## src/rtl/adder_decoder_pkg.sv

```systemverilog
// Shared types and default sizes for the feedback-accumulator decoder.
// Optional wrap flag is enabled by defining ADDER_DECODER_WRAP_FLAG_EN.
package adder_decoder_pkg;

   localparam int DEFAULT_WIDTH = 16;
   localparam int DEFAULT_CNT_W = 8;

   typedef enum logic [1:0] {
      IDLE = 2'd0,
      RUN  = 2'd1,
      HOLD = 2'd2
   } state_t;

endpackage

```

## src/rtl/adder_feedback_decoder_if.sv

```systemverilog
// Stream bus between accumulator, decoder and downstream consumer.
// Handshake: a beat transfers on a rising edge where valid and ready are both 1.
interface adder_feedback_decoder_if
   import adder_decoder_pkg::*;
#(
   parameter int WIDTH = DEFAULT_WIDTH
);

   logic [WIDTH-1:0] in;
   logic             in_valid;
   logic             in_ready;
   logic [WIDTH-1:0] out;
   logic             out_valid;
   logic             out_ready;

   modport master (
      output in, in_valid, out_ready,
      input  in_ready, out, out_valid
   );

   modport slave (
      input  in, in_valid, out_ready,
      output in_ready, out, out_valid
   );

endinterface

```

## src/rtl/adder_decoder_out_reg.sv

```systemverilog
// Single-entry valid/ready output register; data (and wrap bit when
// ADDER_DECODER_WRAP_FLAG_EN is defined) hold while the consumer stalls.
module adder_decoder_out_reg
   import adder_decoder_pkg::*;
#(
   parameter int WIDTH = DEFAULT_WIDTH
) (
   input  logic             clk,
   input  logic             reset,
   input  logic             load,
   input  logic             drain,
   input  logic [WIDTH-1:0] data_in,
   output logic [WIDTH-1:0] data,
   output logic             valid
`ifdef ADDER_DECODER_WRAP_FLAG_EN
   ,
   input  logic             wrap_in,
   output logic             wrap
`endif
);

   always_ff @(posedge clk) begin
      if (reset) begin
         data  <= '0;
         valid <= 1'b0;
`ifdef ADDER_DECODER_WRAP_FLAG_EN
         wrap  <= 1'b0;
`endif
      end else if (load) begin
         data  <= data_in;
         valid <= 1'b1;
`ifdef ADDER_DECODER_WRAP_FLAG_EN
         wrap  <= wrap_in;
`endif
      end else if (drain) begin
         // Data is kept on drain; only the valid flag drops.
         valid <= 1'b0;
      end
   end

endmodule

```

## src/rtl/adder_feedback_decoder.sv

```systemverilog
// Recovers increments from a running-sum stream: out = in - previous in (mod 2^WIDTH).
// Optional wrap output is enabled by defining ADDER_DECODER_WRAP_FLAG_EN.
module adder_feedback_decoder
   import adder_decoder_pkg::*;
#(
   parameter int WIDTH = DEFAULT_WIDTH,
   parameter int CNT_W = DEFAULT_CNT_W
) (
   input  logic                     clk,
   input  logic                     reset,
   input  logic                     clear,
   adder_feedback_decoder_if.slave  bus,
   output logic [CNT_W-1:0]         count,
   output state_t                   state
`ifdef ADDER_DECODER_WRAP_FLAG_EN
   ,
   output logic                     wrap
`endif
);

   logic [WIDTH-1:0] prev;
   logic [WIDTH-1:0] prev_eff;
   logic [WIDTH-1:0] delta;
   logic             accept;
   logic             drain;
   logic             stall;
   state_t           state_next;

   assign bus.in_ready = !bus.out_valid | bus.out_ready;
   assign accept       = bus.in_valid & bus.in_ready;
   assign drain        = bus.out_valid & bus.out_ready;
   assign stall        = bus.out_valid & !bus.out_ready;

   // A sample arriving with clear belongs to the new stream, so decode it against 0.
   assign prev_eff = clear ? '0 : prev;
   assign delta    = bus.in - prev_eff;

   always_ff @(posedge clk) begin
      if (reset) begin
         prev <= '0;
      end else if (accept) begin
         prev <= bus.in;
      end else if (clear) begin
         prev <= '0;
      end
   end

   always_ff @(posedge clk) begin
      if (reset) begin
         count <= '0;
      end else if (drain) begin
         count <= count + 1'b1;
      end
   end

   always_ff @(posedge clk) begin
      if (reset) begin
         state <= IDLE;
      end else begin
         state <= state_next;
      end
   end

   always_comb begin
      state_next = state;
      if (clear) begin
         if (stall) begin
            state_next = HOLD;
         end else if (accept) begin
            state_next = RUN;
         end else begin
            state_next = IDLE;
         end
      end else begin
         case (state)
            IDLE:    if (accept) state_next = RUN;
            RUN:     if (stall) state_next = HOLD;
            HOLD:    if (bus.out_ready) state_next = RUN;
            default: state_next = IDLE;
         endcase
      end
   end

   adder_decoder_out_reg #(
      .WIDTH (WIDTH)
   ) u_out_reg (
      .clk     (clk),
      .reset   (reset),
      .load    (accept),
      .drain   (drain),
      .data_in (delta),
      .data    (bus.out),
      .valid   (bus.out_valid)
`ifdef ADDER_DECODER_WRAP_FLAG_EN
      ,
      .wrap_in (bus.in < prev_eff),
      .wrap    (wrap)
`endif
   );

endmodule

```

## src/flat_wrapper.sv

```systemverilog
// flat-port wrapper written by rule: the top's interface ports become plain ports
module adder_feedback_decoder_flat import adder_decoder_pkg::*;
#(
   parameter int WIDTH = DEFAULT_WIDTH,
   parameter int CNT_W = DEFAULT_CNT_W
)
  (clk, reset, clear, count, state, bus_in, bus_in_valid, bus_out_ready, bus_in_ready, bus_out, bus_out_valid);
  adder_feedback_decoder_if #(.WIDTH(WIDTH)) bus_i ();
  input  logic clk;
  input  logic reset;
  input  logic clear;
  output logic [CNT_W-1:0] count;
  output state_t state;
  input wire logic [$bits(bus_i.in)-1:0] bus_in;
  input wire logic [$bits(bus_i.in_valid)-1:0] bus_in_valid;
  input wire logic [$bits(bus_i.out_ready)-1:0] bus_out_ready;
  output wire logic [$bits(bus_i.in_ready)-1:0] bus_in_ready;
  output wire logic [$bits(bus_i.out)-1:0] bus_out;
  output wire logic [$bits(bus_i.out_valid)-1:0] bus_out_valid;
  assign bus_i.in = bus_in;
  assign bus_i.in_valid = bus_in_valid;
  assign bus_i.out_ready = bus_out_ready;
  assign bus_in_ready = bus_i.in_ready;
  assign bus_out = bus_i.out;
  assign bus_out_valid = bus_i.out_valid;
  adder_feedback_decoder #(.WIDTH(WIDTH), .CNT_W(CNT_W)) u_core (.clk(clk), .reset(reset), .clear(clear), .bus(bus_i), .count(count), .state(state));
endmodule
```

## config.mk

```make
export PLATFORM = ihp-sg13g2
export DESIGN_NAME = adder_feedback_decoder_flat
export DESIGN_NICKNAME = d
export VERILOG_FILES = /design/src/rtl/adder_decoder_pkg.sv /design/src/rtl/adder_feedback_decoder_if.sv /design/src/rtl/adder_decoder_out_reg.sv /design/src/rtl/adder_feedback_decoder.sv /design/src/flat_wrapper.sv
export SDC_FILE = /design/constraint.sdc
export NUM_CORES = 1
export LEC_CHECK = 0
export BUFFER_PORTS_ARGS = -buffer_cell sg13g2_buf_2
export CORE_MARGIN = 25
export CORE_UTILIZATION = 58
export CTS_BUF_LIST = sg13g2_buf_8
export CTS_CLUSTER_SIZE = 6
export DETAILED_ROUTE_END_ITERATION = 10
export PLACE_DENSITY = 0.89
export SLEW_MARGIN = 20
export SYNTH_ARGS = -nofsm -noshare
export SYNTH_HDL_FRONTEND = slang
export SYNTH_HIERARCHICAL = 1
export SYNTH_SLANG_ARGS = --single-unit
```

## constraint.sdc

```tcl
create_clock -name clk -period 2.6 [get_ports clk]
set_input_delay 0.65 -clock clk [delete_from_list [all_inputs] [get_ports clk]]
set_output_delay 0.65 -clock clk [all_outputs]
set_load 0.005 [all_outputs]
```

## ihp-sg13g2_excerpts/config.mk

```make
# From ihp-sg13g2/config.mk (excerpt)
# The design's config.mk overrides what is set with ?=.
export DONT_USE_CELLS += \
sg13g2_lgcp_1 \
sg13g2_sighold \
sg13g2_slgcp_1 \
sg13g2_dfrbp_2
export IO_PLACER_V ?= Metal2
export IO_PLACER_H ?= Metal3
export MIN_ROUTING_LAYER    ?= Metal2
export MAX_ROUTING_LAYER    ?= Metal5
```

## ihp-sg13g2_excerpts/tech.lef

```lef
# From ihp-sg13g2/lef/sg13g2_tech.lef (excerpt)
LAYER Metal2
  TYPE ROUTING ;
  DIRECTION VERTICAL ;
  PITCH 0.48 ;
  WIDTH 0.20 ;
END Metal2
LAYER Metal3
  TYPE ROUTING ;
  DIRECTION HORIZONTAL ;
  PITCH 0.42 ;
  WIDTH 0.20 ;
END Metal3
LAYER Metal4
  TYPE ROUTING ;
  DIRECTION VERTICAL ;
  PITCH 0.48 ;
  WIDTH 0.20 ;
END Metal4
LAYER Metal5
  TYPE ROUTING ;
  DIRECTION HORIZONTAL ;
  PITCH 0.42 ;
  WIDTH 0.20 ;
END Metal5
# From ihp-sg13g2/lef/sg13g2_stdcell.lef (excerpt)
SITE CoreSite
  CLASS CORE ;
  SIZE 0.48 BY 3.78 ;
END CoreSite
```

## ihp-sg13g2_excerpts/setRC.tcl

```tcl
# From ihp-sg13g2/setRC.tcl (excerpt)
# Resistance in kohm and capacitance in pF, per um of wire. Final timing uses extracted values instead.
set_layer_rc -layer Metal2 -resistance 2.53519E-03 -capacitance 1.69121E-04
set_layer_rc -layer Metal3 -resistance 1.54329E-03 -capacitance 1.82832E-04
set_layer_rc -layer Metal4 -resistance 6.31424E-04 -capacitance 1.66454E-04
set_layer_rc -layer Metal5 -resistance 6.84051E-04 -capacitance 8.57431E-05
set_wire_rc -signal -resistance 2.07259E-03 -capacitance 1.73072E-04
set_wire_rc -clock -resistance 2.48603E-03 -capacitance 1.44812E-04
```

## ihp-sg13g2_excerpts/cells.lib

```liberty
/* Parts of the Liberty data used for synthesis and timing (excerpt, values as in the source). It
   holds, for a selection of cell families, the type with the most total area after synthesis (run
   1). Some cells of the worst setup path after synthesis (run 1) are included. Delay tables are
   given for some arcs of that path, cut to the rows and columns near its slews and loads. Other
   cells, attributes and tables are omitted. */
/* ihp-sg13g2/lib/sg13g2_stdcell_typ_1p20V_25C.lib */
library (sg13g2_stdcell_typ_1p20V_25C) {
  delay_model : table_lookup;
  capacitive_load_unit (1,pf);
  leakage_power_unit : "1pW";
  time_unit : "1ns";
  voltage_unit : "1V";
  nom_temperature : 25;
  nom_voltage : 1.2;
  operating_conditions (sg13g2_stdcell_typ_1p20V_25C) {
    process : 1;
    temperature : 25;
    voltage : 1.2;
  }
  lu_table_template (TIMING_DELAY_7x7ds1) {
    variable_1 : input_net_transition;
    variable_2 : total_output_net_capacitance;
  }
  cell (sg13g2_a21oi_2) {
    area : 14.5152;
    pin (Y) {
      direction : "output";
      function : "!((A1*A2)+B1)";
      max_capacitance : 0.6;
      timing () {
        related_pin : "A2";
        timing_sense : negative_unate;
        timing_type : combinational;
        cell_fall (TIMING_DELAY_7x7ds1) {
          index_1 ("0.0186, 0.0966, 0.174");
          index_2 ("0.001, 0.0468");
          values ( \
            "0.0407251, 0.137925", \
            "0.0687005, 0.175312", \
            "0.0866366, 0.20758" \
          );
        }
      }
    }
    pin (A1) {
      direction : "input";
      capacitance : 0.00581304;
    }
    pin (A2) {
      direction : "input";
      capacitance : 0.00608028;
    }
    pin (B1) {
      direction : "input";
      capacitance : 0.00564011;
    }
  }
  cell (sg13g2_dfrbpq_1) {
    area : 48.9888;
    cell_leakage_power : 510.516;
    pin (Q) {
      direction : "output";
      function : "IQ";
      max_capacitance : 0.3;
    }
    pin (CLK) {
      direction : "input";
      capacitance : 0.00276968;
    }
    pin (D) {
      direction : "input";
      capacitance : 0.00141962;
    }
    pin (RESET_B) {
      direction : "input";
      capacitance : 0.00508666;
    }
    ff (IQ,IQN) {
      clear : "RESET_B'";
      clocked_on : "CLK";
      next_state : "D";
    }
  }
  cell (sg13g2_nand2_1) {
    area : 7.2576;
    pin (Y) {
      direction : "output";
      function : "!(A*B)";
      max_capacitance : 0.3;
      timing () {
        related_pin : "B";
        timing_sense : negative_unate;
        timing_type : combinational;
        cell_fall (TIMING_DELAY_7x7ds1) {
          index_1 ("0.0186, 0.0966");
          index_2 ("0.001, 0.0234, 0.039");
          values ( \
            "0.0350609, 0.128175, 0.191859", \
            "0.0596944, 0.16506, 0.229528" \
          );
        }
      }
    }
    pin (A) {
      direction : "input";
      capacitance : 0.00288593;
    }
    pin (B) {
      direction : "input";
      capacitance : 0.00297812;
    }
  }
  cell (sg13g2_nand2b_1) {
    area : 9.072;
    cell_leakage_power : 128.618;
    pin (Y) {
      direction : "output";
      function : "!(!A_N*B)";
      max_capacitance : 0.3;
    }
    pin (A_N) {
      direction : "input";
      capacitance : 0.00224218;
    }
    pin (B) {
      direction : "input";
      capacitance : 0.00302537;
    }
  }
  cell (sg13g2_nor2b_2) {
    area : 12.7008;
    pin (Y) {
      direction : "output";
      function : "!(A+!B_N)";
      max_capacitance : 0.6;
      timing () {
        related_pin : "A";
        timing_sense : negative_unate;
        timing_type : combinational;
        cell_rise (TIMING_DELAY_7x7ds1) {
          index_1 ("0.0186, 0.0966");
          index_2 ("0.001, 0.0468");
          values ( \
            "0.0307219, 0.166918", \
            "0.0513053, 0.202243" \
          );
        }
      }
    }
    pin (A) {
      direction : "input";
      capacitance : 0.00567165;
    }
    pin (B_N) {
      direction : "input";
      capacitance : 0.00268047;
    }
  }
  cell (sg13g2_or2_1) {
    area : 9.072;
    pin (X) {
      direction : "output";
      function : "(A+B)";
      max_capacitance : 0.3;
      timing () {
        related_pin : "A";
        timing_sense : positive_unate;
        timing_type : combinational;
        cell_fall (TIMING_DELAY_7x7ds1) {
          index_1 ("0.0186, 0.0966");
          index_2 ("0.001, 0.0234");
          values ( \
            "0.0927283, 0.157376", \
            "0.122088, 0.187558" \
          );
        }
      }
    }
    pin (A) {
      direction : "input";
      capacitance : 0.00246875;
    }
    pin (B) {
      direction : "input";
      capacitance : 0.00229712;
    }
  }
  cell (sg13g2_xnor2_1) {
    area : 14.5152;
    cell_leakage_power : 194.767;
    pin (Y) {
      direction : "output";
      function : "!(A^B)";
      max_capacitance : 0.3;
    }
    pin (A) {
      direction : "input";
      capacitance : 0.00562179;
    }
    pin (B) {
      direction : "input";
      capacitance : 0.00508831;
    }
  }
}
```

* Cells and area after synthesis (run 1), for the excerpt's cell types *
cells by type
  cell type                      number  area (um^2)
  dfrbpq_1                       43      2106.5
  nand2b_1                       42      381.0
  nand2_1                        48      348.4
  xnor2_1                        24      348.4
  a21oi_2                        10      145.2
  or2_1                          3       27.2
  nor2b_2                        1       12.7
  types not in the excerpt (26)  198     1925.0
  all cells                      369     5294.3

* Cell delays on the worst setup path before layout (run 1) *
Ideal clock, no wire load.

start of the path
  path type = input-to-reg
  arrival at the input port = 0.6500 ns

arcs
  cell type  timing arc  edges         slew at the input (ns)  output load (pF)  arc delay (ns)
  nor2b_2    A to Y      fall to rise  0.0000                  0.0148            0.0659
  a221oi_1   B2 to Y     rise to fall  0.0794                  0.0030            0.0821
  a221oi_1   A2 to Y     fall to rise  0.0741                  0.0087            0.2092
  a221oi_1   A2 to Y     rise to fall  0.1774                  0.0036            0.1259
  buf_4      A to X      fall to fall  0.0867                  0.0225            0.1102
  a21o_1     A1 to X     fall to fall  0.0341                  0.0030            0.1038
  a22oi_1    A2 to Y     fall to rise  0.0283                  0.0062            0.0954
  a21oi_2    A2 to Y     rise to fall  0.0924                  0.0213            0.1142
  or2_1      A to X      fall to fall  0.0852                  0.0030            0.1236
  a221oi_1   A1 to Y     fall to rise  0.0289                  0.0051            0.1474
  xnor2_1    B to Y      rise to rise  0.1344                  0.0031            0.1172
  nand2_1    B to Y      rise to fall  0.0750                  0.0030            0.0622
  a21oi_1    A1 to Y     fall to rise  0.0360                  0.0014            0.0551

end of the path
  arrival = 2.0620 ns
  data required time = 2.4772 ns
  path slack = 0.4151 ns

==> flow_metrics.py, run 1 <==
metrics = {
    "finish": {
        "area_growth_syn_to_layout_pct": 17.5,
        "fin_nets": 496,
        "layout.core_utilization": 0.722,
        "num_antenna_cells": 0,
        "fraction_of_final_layout_cells_with_drive_strength_greater_than_1": 0.153,
        "layout_common_cells": "sg13g2_buf_2 (48), sg13g2_nand2_1 (48), sg13g2_dfrbpq_1 (43), sg13g2_tiehi (43), sg13g2_nand2b_1 (42)",
        "instances_no_fill": 478,
    },
    "drt": {
        "routed_wl_um": 9850,
        "vias": 2703,
        "firstDrtPassIters": 4,
        "wl_per_cell_um": 20.6,
        "initialDrtViolationCount": 197,
        "drcViolationCount": 0,
        "drt-vias-per-instance": 5.65,
        "drt.antenna.violating_nets": 0,
    },
    "cts": {
        "clock_latency_at_the_later_pin_of_the_worst_skew_pair_ps": 170,
        "clkSlewWorstSetupHoldPaths_ps": 30,
        "ctsHtreeMaxLevel": 3,
        "clock_sink_count": 43,
        "post_cts_resized": 0,
        "tritoncts": "done",
        "cts_buffer_count": 9,
        "cts_root_buffer": "sg13g2_buf_8",
        "holdBufCountCts": 0,
        "clk_path_buf_depth": 2,
        "cts_setup_buffers": 0,
    },
    "place": {
        "dp_cells": 464,
        "finalWeightedCongestion": 0.494,
        "port_buffers": 48,
        "hpwl_um": 7980,
    },
    "timing": {
        "final.period_utilization": 0.914,
        "max_slew_margin": 0.869,
        "max_slew.worst_pin.slew_ps": 329,
        "skew_ps": 2.24,
        "total_negative_setup_slacks_ps": 0,
        "timing.final.setup_violations": 0,
        "finalHoldViolations": 0,
        "unrepaired_setup_endpoints_after_global_routing": "no",
        "fanout_violations": 0,
        "hold-worst-slack_ps": 303,
        "finalMaxSlewViolations": 0,
        "finalCriticalPeriod_ps": 2380,
        "max_clock_freq_mhz": 421,
    },
    "die": {
        "core_area_mm2": 0.00862,
        "fp.dieArea_mm2": 0.0212,
        "fp-row-count": 24,
        "start_util": 0.614,
        "die_w_um": 146,
        "tap-cell-count": 0,
        "die_height_um": 146,
        "ioPinCount": 49,
    },
    "hold_path": {
        "worst_hold_path_type": "register to register",
        "min_delay_path_depth": 2,
    },
    "worst_setup_path": {
        "critical_setup_path_class": "input pin to register",
        "worstSetupStartpointType": "input pin",
        "reg2reg_depth": 12,
        "crit_fanout": 7,
        "arrival_ps": 2410,
        "worst-endpoint-required_ps": 2640,
        "critPathCaptureType": "register",
    },
    "logic_synthesis": {
        "synth_cell_types": 33,
        "yosys_most_used_dff": "sg13g2_dfrbpq_1",
        "synthesis.area_per_instance_um2": 14.3,
        "synth_cells": 369,
        "synth_sequential_area_ratio": 0.398,
        "synth.cell_area_mm2": 0.00529,
        "ys_warn_count": 5,
        "synth-seq-cells": 43,
    },
    "run": {
        "max-cap-violations": 0,
    },
    "power_and_ir_drop": {
        "max-vdd-ir-drop_mv": 2.23,
        "totalPowerFinal_mw": 1.57,
        "powerDensity_mw_per_mm2": 252,
        "power_leakage_nw": 180,
    },
    "global_routing": {
        "globalRouteTotalUtil": 0.0648,
        "pin_count_of_the_biggest_net_entering_global_routing": 9,
        "grt_antenna_before_repair": 0,
        "grt-ovfl-total": 0,
        "first_global_vias": 2637,
        "grt_pass1_wl_um": 16000,
    },
    "outcome": {
        "status": "completed",
    },
}
-- synth_stat cells, types with 4 or more instances --
library cell	count	area share
sg13g2_a21o_1	5	0.012
sg13g2_a21oi_1	37	0.063
sg13g2_a21oi_2	10	0.027
sg13g2_a221oi_1	9	0.025
sg13g2_buf_1	10	0.014
sg13g2_buf_8	4	0.018
sg13g2_dfrbpq_1	43	0.40
sg13g2_inv_1	17	0.017
sg13g2_nand2_1	48	0.066
sg13g2_nand2b_1	42	0.072
sg13g2_nand3_1	8	0.014
sg13g2_nand3b_1	6	0.014
sg13g2_nor2_1	29	0.040
sg13g2_nor2b_1	18	0.031
sg13g2_nor3_1	4	0.0069
sg13g2_o21ai_1	19	0.033
sg13g2_xnor2_1	24	0.066
sg13g2_xor2_1	10	0.027
-- cell families (layout without fill, tap and decap cells) --
kind of cell / Yosys count / in the layout / synth area share
and+or+nand+nor: 170 / 170 / 0.275
AOI/OAI and AO/OA: 84 / 84 / 0.170
buffers and inverters: 35 / 103 / 0.0586
DFF: 43 / 43 / 0.398
xor gates and xnor gates: 34 / 34 / 0.0932
muxes: 1 / 1 / 0.00343
other: 2 / 43 / 0.00274
-- final cells by class --
| cell class | instances | area, um^2 |
|---|---|---|
| clock buffer | 9 | 212 |
| clock inverter | 5 | 27.2 |
| fill | 429 | 2400 |
| inverter | 18 | 99.8 |
| multi-input combinational | 289 | 2860 |
| sequential | 43 | 2110 |
| tie | 43 | 312 |
| timing repair buffer | 71 | 602 |
-- flip-flops by register name, summed over array words and instances (netlist names) --
register / cells
u_core/prev: 16
u_core/u_out_reg/data: 16
u_core/count: 8
u_core/state: 2
u_core/u_out_reg/valid: 1
-- critical path, cell delays in order --
cell,delay (ps)
sg13g2_buf_2,80
sg13g2_buf_1,150
sg13g2_nor2b_1,90
sg13g2_o21ai_1,120
sg13g2_a21oi_1,50
sg13g2_a221oi_1,310
sg13g2_a21o_1,200
sg13g2_a22oi_1,90
sg13g2_a21oi_2,170
sg13g2_mux2_1,200
sg13g2_nand4_1,50
sg13g2_xor2_1,110
sg13g2_nand2_1,60
sg13g2_a21oi_1,80
-- where the power goes --
group / total [mW] / internal (mW) / switching, mW
combinational: 0.188 / 0.0844 / 0.104
clock: 0.428 / 0.260 / 0.168
sequential: 0.953 / 0.937 / 0.0165
-- metal layers --
layer | GRT usage | up-vias | routed length (um)
Metal1 | - | 1432 | -
Metal4 | 0.000640 | 0 | 295
Metal3 | 0.0899 | 72 | 3960
Metal5 | 0 | - | 0
Metal2 | 0.179 | 1199 | 5600
-- worst paths after layout --
path	from	end	slack, ps
max reg2reg	u_core/prev[0]	u_core/u_out_reg/data[14]	590
max	clear	u_core/u_out_reg/data[14]	220
min	u_core/u_out_reg/data[1]	u_core/u_out_reg/data[1]	300
min reg2reg	u_core/u_out_reg/data[1]	u_core/u_out_reg/data[1]	300
-- stage by stage --
step,worst slack (ps),instance area [um^2]
after global routing,95.6,6220
final,224,6220
after floorplan,415,5590
after detailed placement,89.2,5980
after CTS,265,6220
after global placement,185,5980
Note: power is estimated with default switching activity, not from simulation.
==> run 2, diff against run 1 <==
--- a/config.mk
+++ b/config.mk
@@ -6,12 +6,12 @@
 export NUM_CORES = 1
 export LEC_CHECK = 0
 export BUFFER_PORTS_ARGS = -buffer_cell sg13g2_buf_2
-export CORE_MARGIN = 25
-export CORE_UTILIZATION = 58
+export CORE_MARGIN = 20
+export CORE_UTILIZATION = 53
 export CTS_BUF_LIST = sg13g2_buf_8
 export CTS_CLUSTER_SIZE = 6
 export DETAILED_ROUTE_END_ITERATION = 10
-export PLACE_DENSITY = 0.89
+export PLACE_DENSITY = 0.86
 export SLEW_MARGIN = 20
 export SYNTH_ARGS = -nofsm -noshare
 export SYNTH_HDL_FRONTEND = slang
==> constraint.sdc (replaced) <==
create_clock -name clk -period 2 [get_ports clk]
set_input_delay 0.5 -clock clk [delete_from_list [all_inputs] [get_ports clk]]
set_output_delay 0.5 -clock clk [all_outputs]
set_load 0.005 [all_outputs]
==> flow_metrics.py, run 2 (synthesized netlist as in run 1, its figures left out) <==
metrics = {
    "outcome": {
        "status": "complete, but fails checks",
        "violations": "setup timing",
    },
    "drt": {
        "vias": 3055,
        "wl_per_cell_um": 20.9,
        "routed_wl_um": 11400,
        "drcViolationCount": 0,
        "initialDrtViolationCount": 253,
        "drt.antenna.violating_nets": 0,
        "firstDrtPassIters": 4,
        "drt-vias-per-instance": 5.61,
    },
    "timing": {
        "max_slew_margin": 0.908,
        "fanout_violations": 0,
        "setup_ws_ps": -111,
        "unrepaired_setup_endpoints_after_global_routing": "yes",
        "timing.final.setup_violations": 4,
        "finalHoldViolations": 0,
        "finalMaxSlewViolations": 0,
        "final.period_utilization": 1.06,
        "skew_ps": 4.68,
        "max_clock_freq_mhz": 474,
        "finalCriticalPeriod_ps": 2110,
        "max_slew.worst_pin.slew_ps": 231,
    },
    "worst_setup_path": {
        "arrival_ps": 2160,
        "worstSetupStartpointType": "input pin",
        "reg2reg_depth": 15,
        "worstReg2RegStart": "u_core/prev[0]",
        "critPathCaptureType": "register",
        "worst-endpoint-required_ps": 2040,
        "crit_fanout": 5,
        "regToRegEndpoint": "u_core/u_out_reg/data[10]",
        "reg2reg_setup_slack_ps": -40,
        "critical_setup_path_class": "input pin to register",
    },
    "hold_path": {
        "hold_path.startpoint": "u_core/u_out_reg/data[13]",
        "min_delay_path_depth": 2,
        "hold_path_end": "u_core/u_out_reg/data[13]",
        "worst_hold_path_type": "register to register",
    },
    "die": {
        "ioPinCount": 49,
        "start_util": 0.564,
        "core_area_mm2": 0.00939,
        "die_height_um": 140,
        "tap-cell-count": 0,
        "die_w_um": 140,
        "fp.dieArea_mm2": 0.0196,
        "fp-row-count": 25,
    },
    "place": {
        "hpwl_um": 8050,
        "dp_cells": 506,
        "finalWeightedCongestion": 0.498,
        "port_buffers": 48,
        "detailed_place.area_mm2": 0.00629,
    },
    "finish": {
        "fraction_of_final_layout_cells_with_drive_strength_greater_than_1": 0.169,
        "largestRegisters": "u_core/prev: 16 flops, u_core/u_out_reg/data: 16 flops, u_core/count: 8 flops",
        "instances_no_fill": 545,
        "layout_common_cells": "sg13g2_buf_1 (78), sg13g2_buf_2 (55), sg13g2_nand2_1 (47), sg13g2_dfrbpq_1 (43), sg13g2_tiehi (43)",
        "area_growth_syn_to_layout_pct": 30.1,
        "mostFrequentLayoutCell": "sg13g2_buf_1",
        "fin_nets": 563,
        "num_antenna_cells": 0,
        "layout.core_utilization": 0.733,
        "final_cell_area_mm2": 0.00689,
    },
    "cts": {
        "cts_root_buffer": "sg13g2_buf_8",
        "clock_sink_count": 43,
        "cts_buffer_count": 9,
        "clk_path_buf_depth": 2,
        "holdBufCountCts": 0,
        "ctsHtreeMaxLevel": 3,
        "clkSlewWorstSetupHoldPaths_ps": 30,
        "clock_latency_at_the_later_pin_of_the_worst_skew_pair_ps": 170,
        "tritoncts": "done",
    },
    "global_routing": {
        "grt_antenna_before_repair": 0,
        "grt_pass1_wl_um": 17700,
        "grt-ovfl-total": 0,
        "globalRouteTotalUtil": 0.0794,
        "pin_count_of_the_biggest_net_entering_global_routing": 9,
        "first_global_vias": 2957,
    },
    "power_and_ir_drop": {
        "power_leakage_nw": 200,
        "seq_power_share": 0.588,
        "cellInternalPower_mw": 1.70,
        "power_switching_share": 0.195,
        "powerDensity_mw_per_mm2": 306,
        "power.net_switching_mw": 0.411,
        "power.share.clock": 0.273,
        "pwr-share-comb": 0.139,
        "max-vdd-ir-drop_mv": 3.95,
        "totalPowerFinal_mw": 2.11,
    },
    "run": {
        "max-cap-violations": 0,
    },
}
==> run 2: changes by cell type in the layout (fill, tap and decap cells not counted), sizes merged <==
cell / previous run / this run
buf: 80 / 147
==> run 2: worst max path at each step <==
stage | from | end | cells after the start
after floorplan | bus_in[0] | u_core/u_out_reg/data[15] | 13
after global placement | bus_in[0] | u_core/u_out_reg/data[15] | 14
after detailed placement | bus_in[0] | u_core/u_out_reg/data[15] | 14
after CTS | bus_in[0] | u_core/u_out_reg/data[15] | 14
after global routing | bus_in[0] | u_core/u_out_reg/data[14] | 15
final | bus_in[0] | u_core/u_out_reg/data[10] | 16
==> run 2: metrics by stage <==
step	setup WS [ps]	TNS [ps]	hold slack [ps]
2_1_floorplan	-26.1	-26.1	286
3_3_place_gp	-133	-422	293
3_5_place_dp	-259	-991	298
4_1_cts	-54.3	-131	307
5_1_grt	-215	-848	326
6_report	-111	-382	307
==> run 2: area by class of cell <==
type	count	area (um^2)
inverters	18	109
clock buffers	9	212
fillers	432	2500
tie cells	43	312
multi-input cells	289	2890
clock inverters	5	27.2
flip-flops and latches	43	2110
repair buffers	138	1230
==> run 2: metal layers <==
metal	vias to the layer above	routed length, um	part of all wire	GRT usage
Metal3	169	4330	0.38	0.108
Metal2	1324	6020	0.53	0.217
Metal4	0	1030	0.091	0.00716
Metal5	-	0	0	0
Metal1	1562	-	-	-
==> run 2: worst max-delay path, cell delays in order <==
cell             delay (ps)
sg13g2_buf_16            60
sg13g2_nor2b_2           70
sg13g2_a221oi_1         100
sg13g2_a221oi_1         260
sg13g2_a221oi_1         150
sg13g2_buf_2            120
sg13g2_buf_1             80
sg13g2_o21ai_1           90
sg13g2_nand2b_1         100
sg13g2_buf_2            100
sg13g2_buf_2             80
sg13g2_or3_1            130
sg13g2_o21ai_1           60
sg13g2_xnor2_1          120
sg13g2_nand2_1           80
sg13g2_a21oi_2           60
==> run 2: what timing repair did <==
item / in CTS / in global routing
pin swaps: 13 / 12
resized for setup: 10 / 14
endpoints found under the hold margin: 0 / 0
setup buffers: 29 / 0
setup endpoints to repair: 4 / 6
==> run 2: power by group through the flow <==
| stage | registers, mW | logic, mW | clock network [mW] |
|---|---|---|---|
| 3_5_place_dp | 1.25 | 0.258 | 0 |
| 3_3_place_gp | 1.25 | 0.250 | 0 |
| 2_1_floorplan | 1.24 | 0.171 | 0 |
| 4_1_cts | 1.24 | 0.278 | 0.583 |
| 5_1_grt | 1.24 | 0.321 | 0.614 |
| 6_report | 1.24 | 0.293 | 0.576 |
==> run 3, diff against run 2 <==
--- a/config.mk
+++ b/config.mk
@@ -7,11 +7,11 @@
 export LEC_CHECK = 0
 export BUFFER_PORTS_ARGS = -buffer_cell sg13g2_buf_2
 export CORE_MARGIN = 20
-export CORE_UTILIZATION = 53
+export CORE_UTILIZATION = 58
 export CTS_BUF_LIST = sg13g2_buf_8
 export CTS_CLUSTER_SIZE = 6
 export DETAILED_ROUTE_END_ITERATION = 10
-export PLACE_DENSITY = 0.86
+export PLACE_DENSITY = 0.89
 export SLEW_MARGIN = 20
 export SYNTH_ARGS = -nofsm -noshare
 export SYNTH_HDL_FRONTEND = slang
==> constraint.sdc (replaced) <==
create_clock -name clk -period 2.6 [get_ports clk]
set_input_delay 0.65 -clock clk [delete_from_list [all_inputs] [get_ports clk]]
set_output_delay 0.65 -clock clk [all_outputs]
set_load 0.005 [all_outputs]
==> flow_metrics.py, run 3 (synthesized netlist as in run 1, its figures left out) <==
metrics = {
    "worst_setup_path": {
        "number_of_buffers_and_inverters_on_the_critical_path": 2,
        "worstSetupStartpointType": "input pin",
        "crit_fanout": 6,
        "cpMostUsedCell": "sg13g2_a221oi_1",
        "worst-endpoint-required_ps": 2640,
        "critical_setup_path_class": "input pin to register",
        "critPathMaxStageDelay_ps": 230,
        "crit_slowest_cell": "sg13g2_a221oi_1",
        "critical-path-top-delay-family": "compound AO/OA/AOI/OAI gates",
        "crit_chain": "buf_2 -> nor2b_2 -> a221oi_1 -> a221oi_1 -> a221oi_1 -> buf_2 -> a21o_1 -> a22oi_1 -> a21oi_2 -> or2_1 -> a221oi_1 -> xnor2_1 -> nand2_1 -> a21oi_1",
        "critPathCaptureType": "register",
        "arrival_ps": 2370,
    },
    "timing": {
        "unrepaired_setup_endpoints_after_global_routing": "no",
        "finalCriticalPeriod_ps": 2330,
        "finalMaxSlewViolations": 0,
        "skew_ps": 4.83,
        "max_slew_margin": 0.909,
        "max_slew.worst_pin.slew_ps": 228,
        "timing.final.setup_violations": 0,
        "final.period_utilization": 0.895,
        "max_clock_freq_mhz": 430,
        "finalHoldViolations": 0,
        "hold-worst-slack_ps": 305,
        "fanout_violations": 0,
        "total_negative_setup_slacks_ps": 0,
    },
    "drt": {
        "drt-vias-per-instance": 5.58,
        "wl_per_cell_um": 19.7,
        "initialDrtViolationCount": 235,
        "drcViolationCount": 0,
        "firstDrtPassIters": 4,
        "vias": 2685,
        "drt.antenna.violating_nets": 0,
        "routed_wl_um": 9490,
    },
    "outcome": {
        "status": "completed",
    },
    "place": {
        "finalWeightedCongestion": 0.499,
        "port_buffers": 48,
        "detailed_place.area_mm2": 0.00599,
        "hpwl_um": 7540,
    },
    "cts": {
        "tritoncts": "done",
        "clock_latency_at_the_later_pin_of_the_worst_skew_pair_ps": 170,
        "ctsHtreeMaxLevel": 3,
        "cts_buffer_count": 9,
        "cts_root_buffer": "sg13g2_buf_8",
        "clk_path_buf_depth": 2,
        "post_cts_resized": 0,
        "clock_sink_count": 43,
        "clkSlewWorstSetupHoldPaths_ps": 30,
    },
    "finish": {
        "final_cell_area_mm2": 0.00625,
        "fraction_of_final_layout_cells_with_drive_strength_greater_than_1": 0.156,
        "layout.core_utilization": 0.725,
        "mostFrequentLayoutCell": "sg13g2_buf_2",
        "fin_nets": 499,
        "largestRegisters": "u_core/prev: 16 flops, u_core/u_out_reg/data: 16 flops, u_core/count: 8 flops",
        "area_growth_syn_to_layout_pct": 18.0,
        "num_antenna_cells": 0,
        "layout_common_cells": "sg13g2_buf_2 (50), sg13g2_nand2_1 (48), sg13g2_dfrbpq_1 (43), sg13g2_tiehi (43), sg13g2_nand2b_1 (42)",
    },
    "global_routing": {
        "first_global_vias": 2604,
        "global_route_hottest_layer": "Metal2",
        "grt_util_metal3": 0.101,
        "grt_util_metal2": 0.201,
        "gr-usage-metal4": 0,
        "pin_count_of_the_biggest_net_entering_global_routing": 9,
        "grt_antenna_before_repair": 0,
        "grt-ovfl-total": 0,
        "globalRouteTotalUtil": 0.0723,
        "grt_pass1_wl_um": 15200,
    },
    "die": {
        "tap-cell-count": 0,
        "fp.dieArea_mm2": 0.0184,
        "ioPinCount": 49,
        "die_w_um": 136,
        "fp-row-count": 24,
        "start_util": 0.614,
        "core_area_mm2": 0.00862,
        "die_height_um": 136,
    },
    "run": {
        "max-cap-violations": 0,
    },
    "power_and_ir_drop": {
        "powerDensity_mw_per_mm2": 252,
        "totalPowerFinal_mw": 1.58,
        "power_leakage_nw": 180,
        "max-vdd-ir-drop_mv": 2.90,
    },
    "hold_path": {
        "worst_hold_path_type": "register to register",
    },
}
-- run 3: changes by cell type in the layout (fill, tap and decap cells not counted), moves of 2 or more --
cell / before / now
sg13g2_buf_1: 78 / 24
sg13g2_buf_2: 55 / 50
sg13g2_a21oi_1: 34 / 37
sg13g2_a21oi_2: 13 / 10
sg13g2_buf_8: 12 / 9
sg13g2_buf_16: 2 / 0
sg13g2_inv_4: 2 / 0
-- run 3: final timing paths --
check                           start                        end  slack (ps)  cells after the start
min          u_core/u_out_reg/data[0]   u_core/u_out_reg/data[0]         300                      2
max                         bus_in[0]  u_core/u_out_reg/data[15]         270                     14
max reg2reg            u_core/prev[0]  u_core/u_out_reg/data[15]         580                     13
min reg2reg  u_core/u_out_reg/data[0]   u_core/u_out_reg/data[0]         300                      2
-- run 3: per-layer routing --
metal   wire (um)  vias to the layer above
Metal1          -                     1437
Metal2       5370                     1170
Metal4        371                        2
Metal3       3740                       76
Metal5         14                        -
-- run 3: stage by stage --
| stage | cells | setup slack, ps |
|---|---|---|
| 2_1_floorplan | 410 | 415 |
| 3_3_place_gp | 465 | 49.8 |
| 3_5_place_dp | 465 | -52.0 |
| 4_1_cts | 479 | 117 |
| 5_1_grt | 481 | 168 |
| 6_report | 481 | 274 |
-- run 3: worst register-to-register path: cells and delay by family, from the launching register on --
kind	cells	stage delay, ps
AOI/OAI and AO/OA	8	1050
xor gates and xnor gates	1	120
buffers and inverters	1	130
DFF	1	200
and+or+nand+nor	3	380
-- run 3: cell type report --
type	instances	area (um^2)
multi-input combinational	289	2860
fill	417	2370
sequential	43	2110
timing repair buffer	74	628
tie	43	312
clock buffer	9	212
inverter	18	99.8
clock inverter	5	27.2
-- run 3: what timing repair did --
item | 4_1_cts | 5_1_grt
hold endpoints to repair | 0 | 0
endpoints found under the setup margin | 0 | 3
setup buffers | 0 | 2
hold buffers | 0 | 0
-- run 3: power breakdown --
| part | switching [mW] | total, mW | internal (mW) |
|---|---|---|---|
| Clock | 0.174 | 0.434 | 0.260 |
| Sequential | 0.0163 | 0.953 | 0.937 |
| Combinational | 0.103 | 0.189 | 0.0855 |
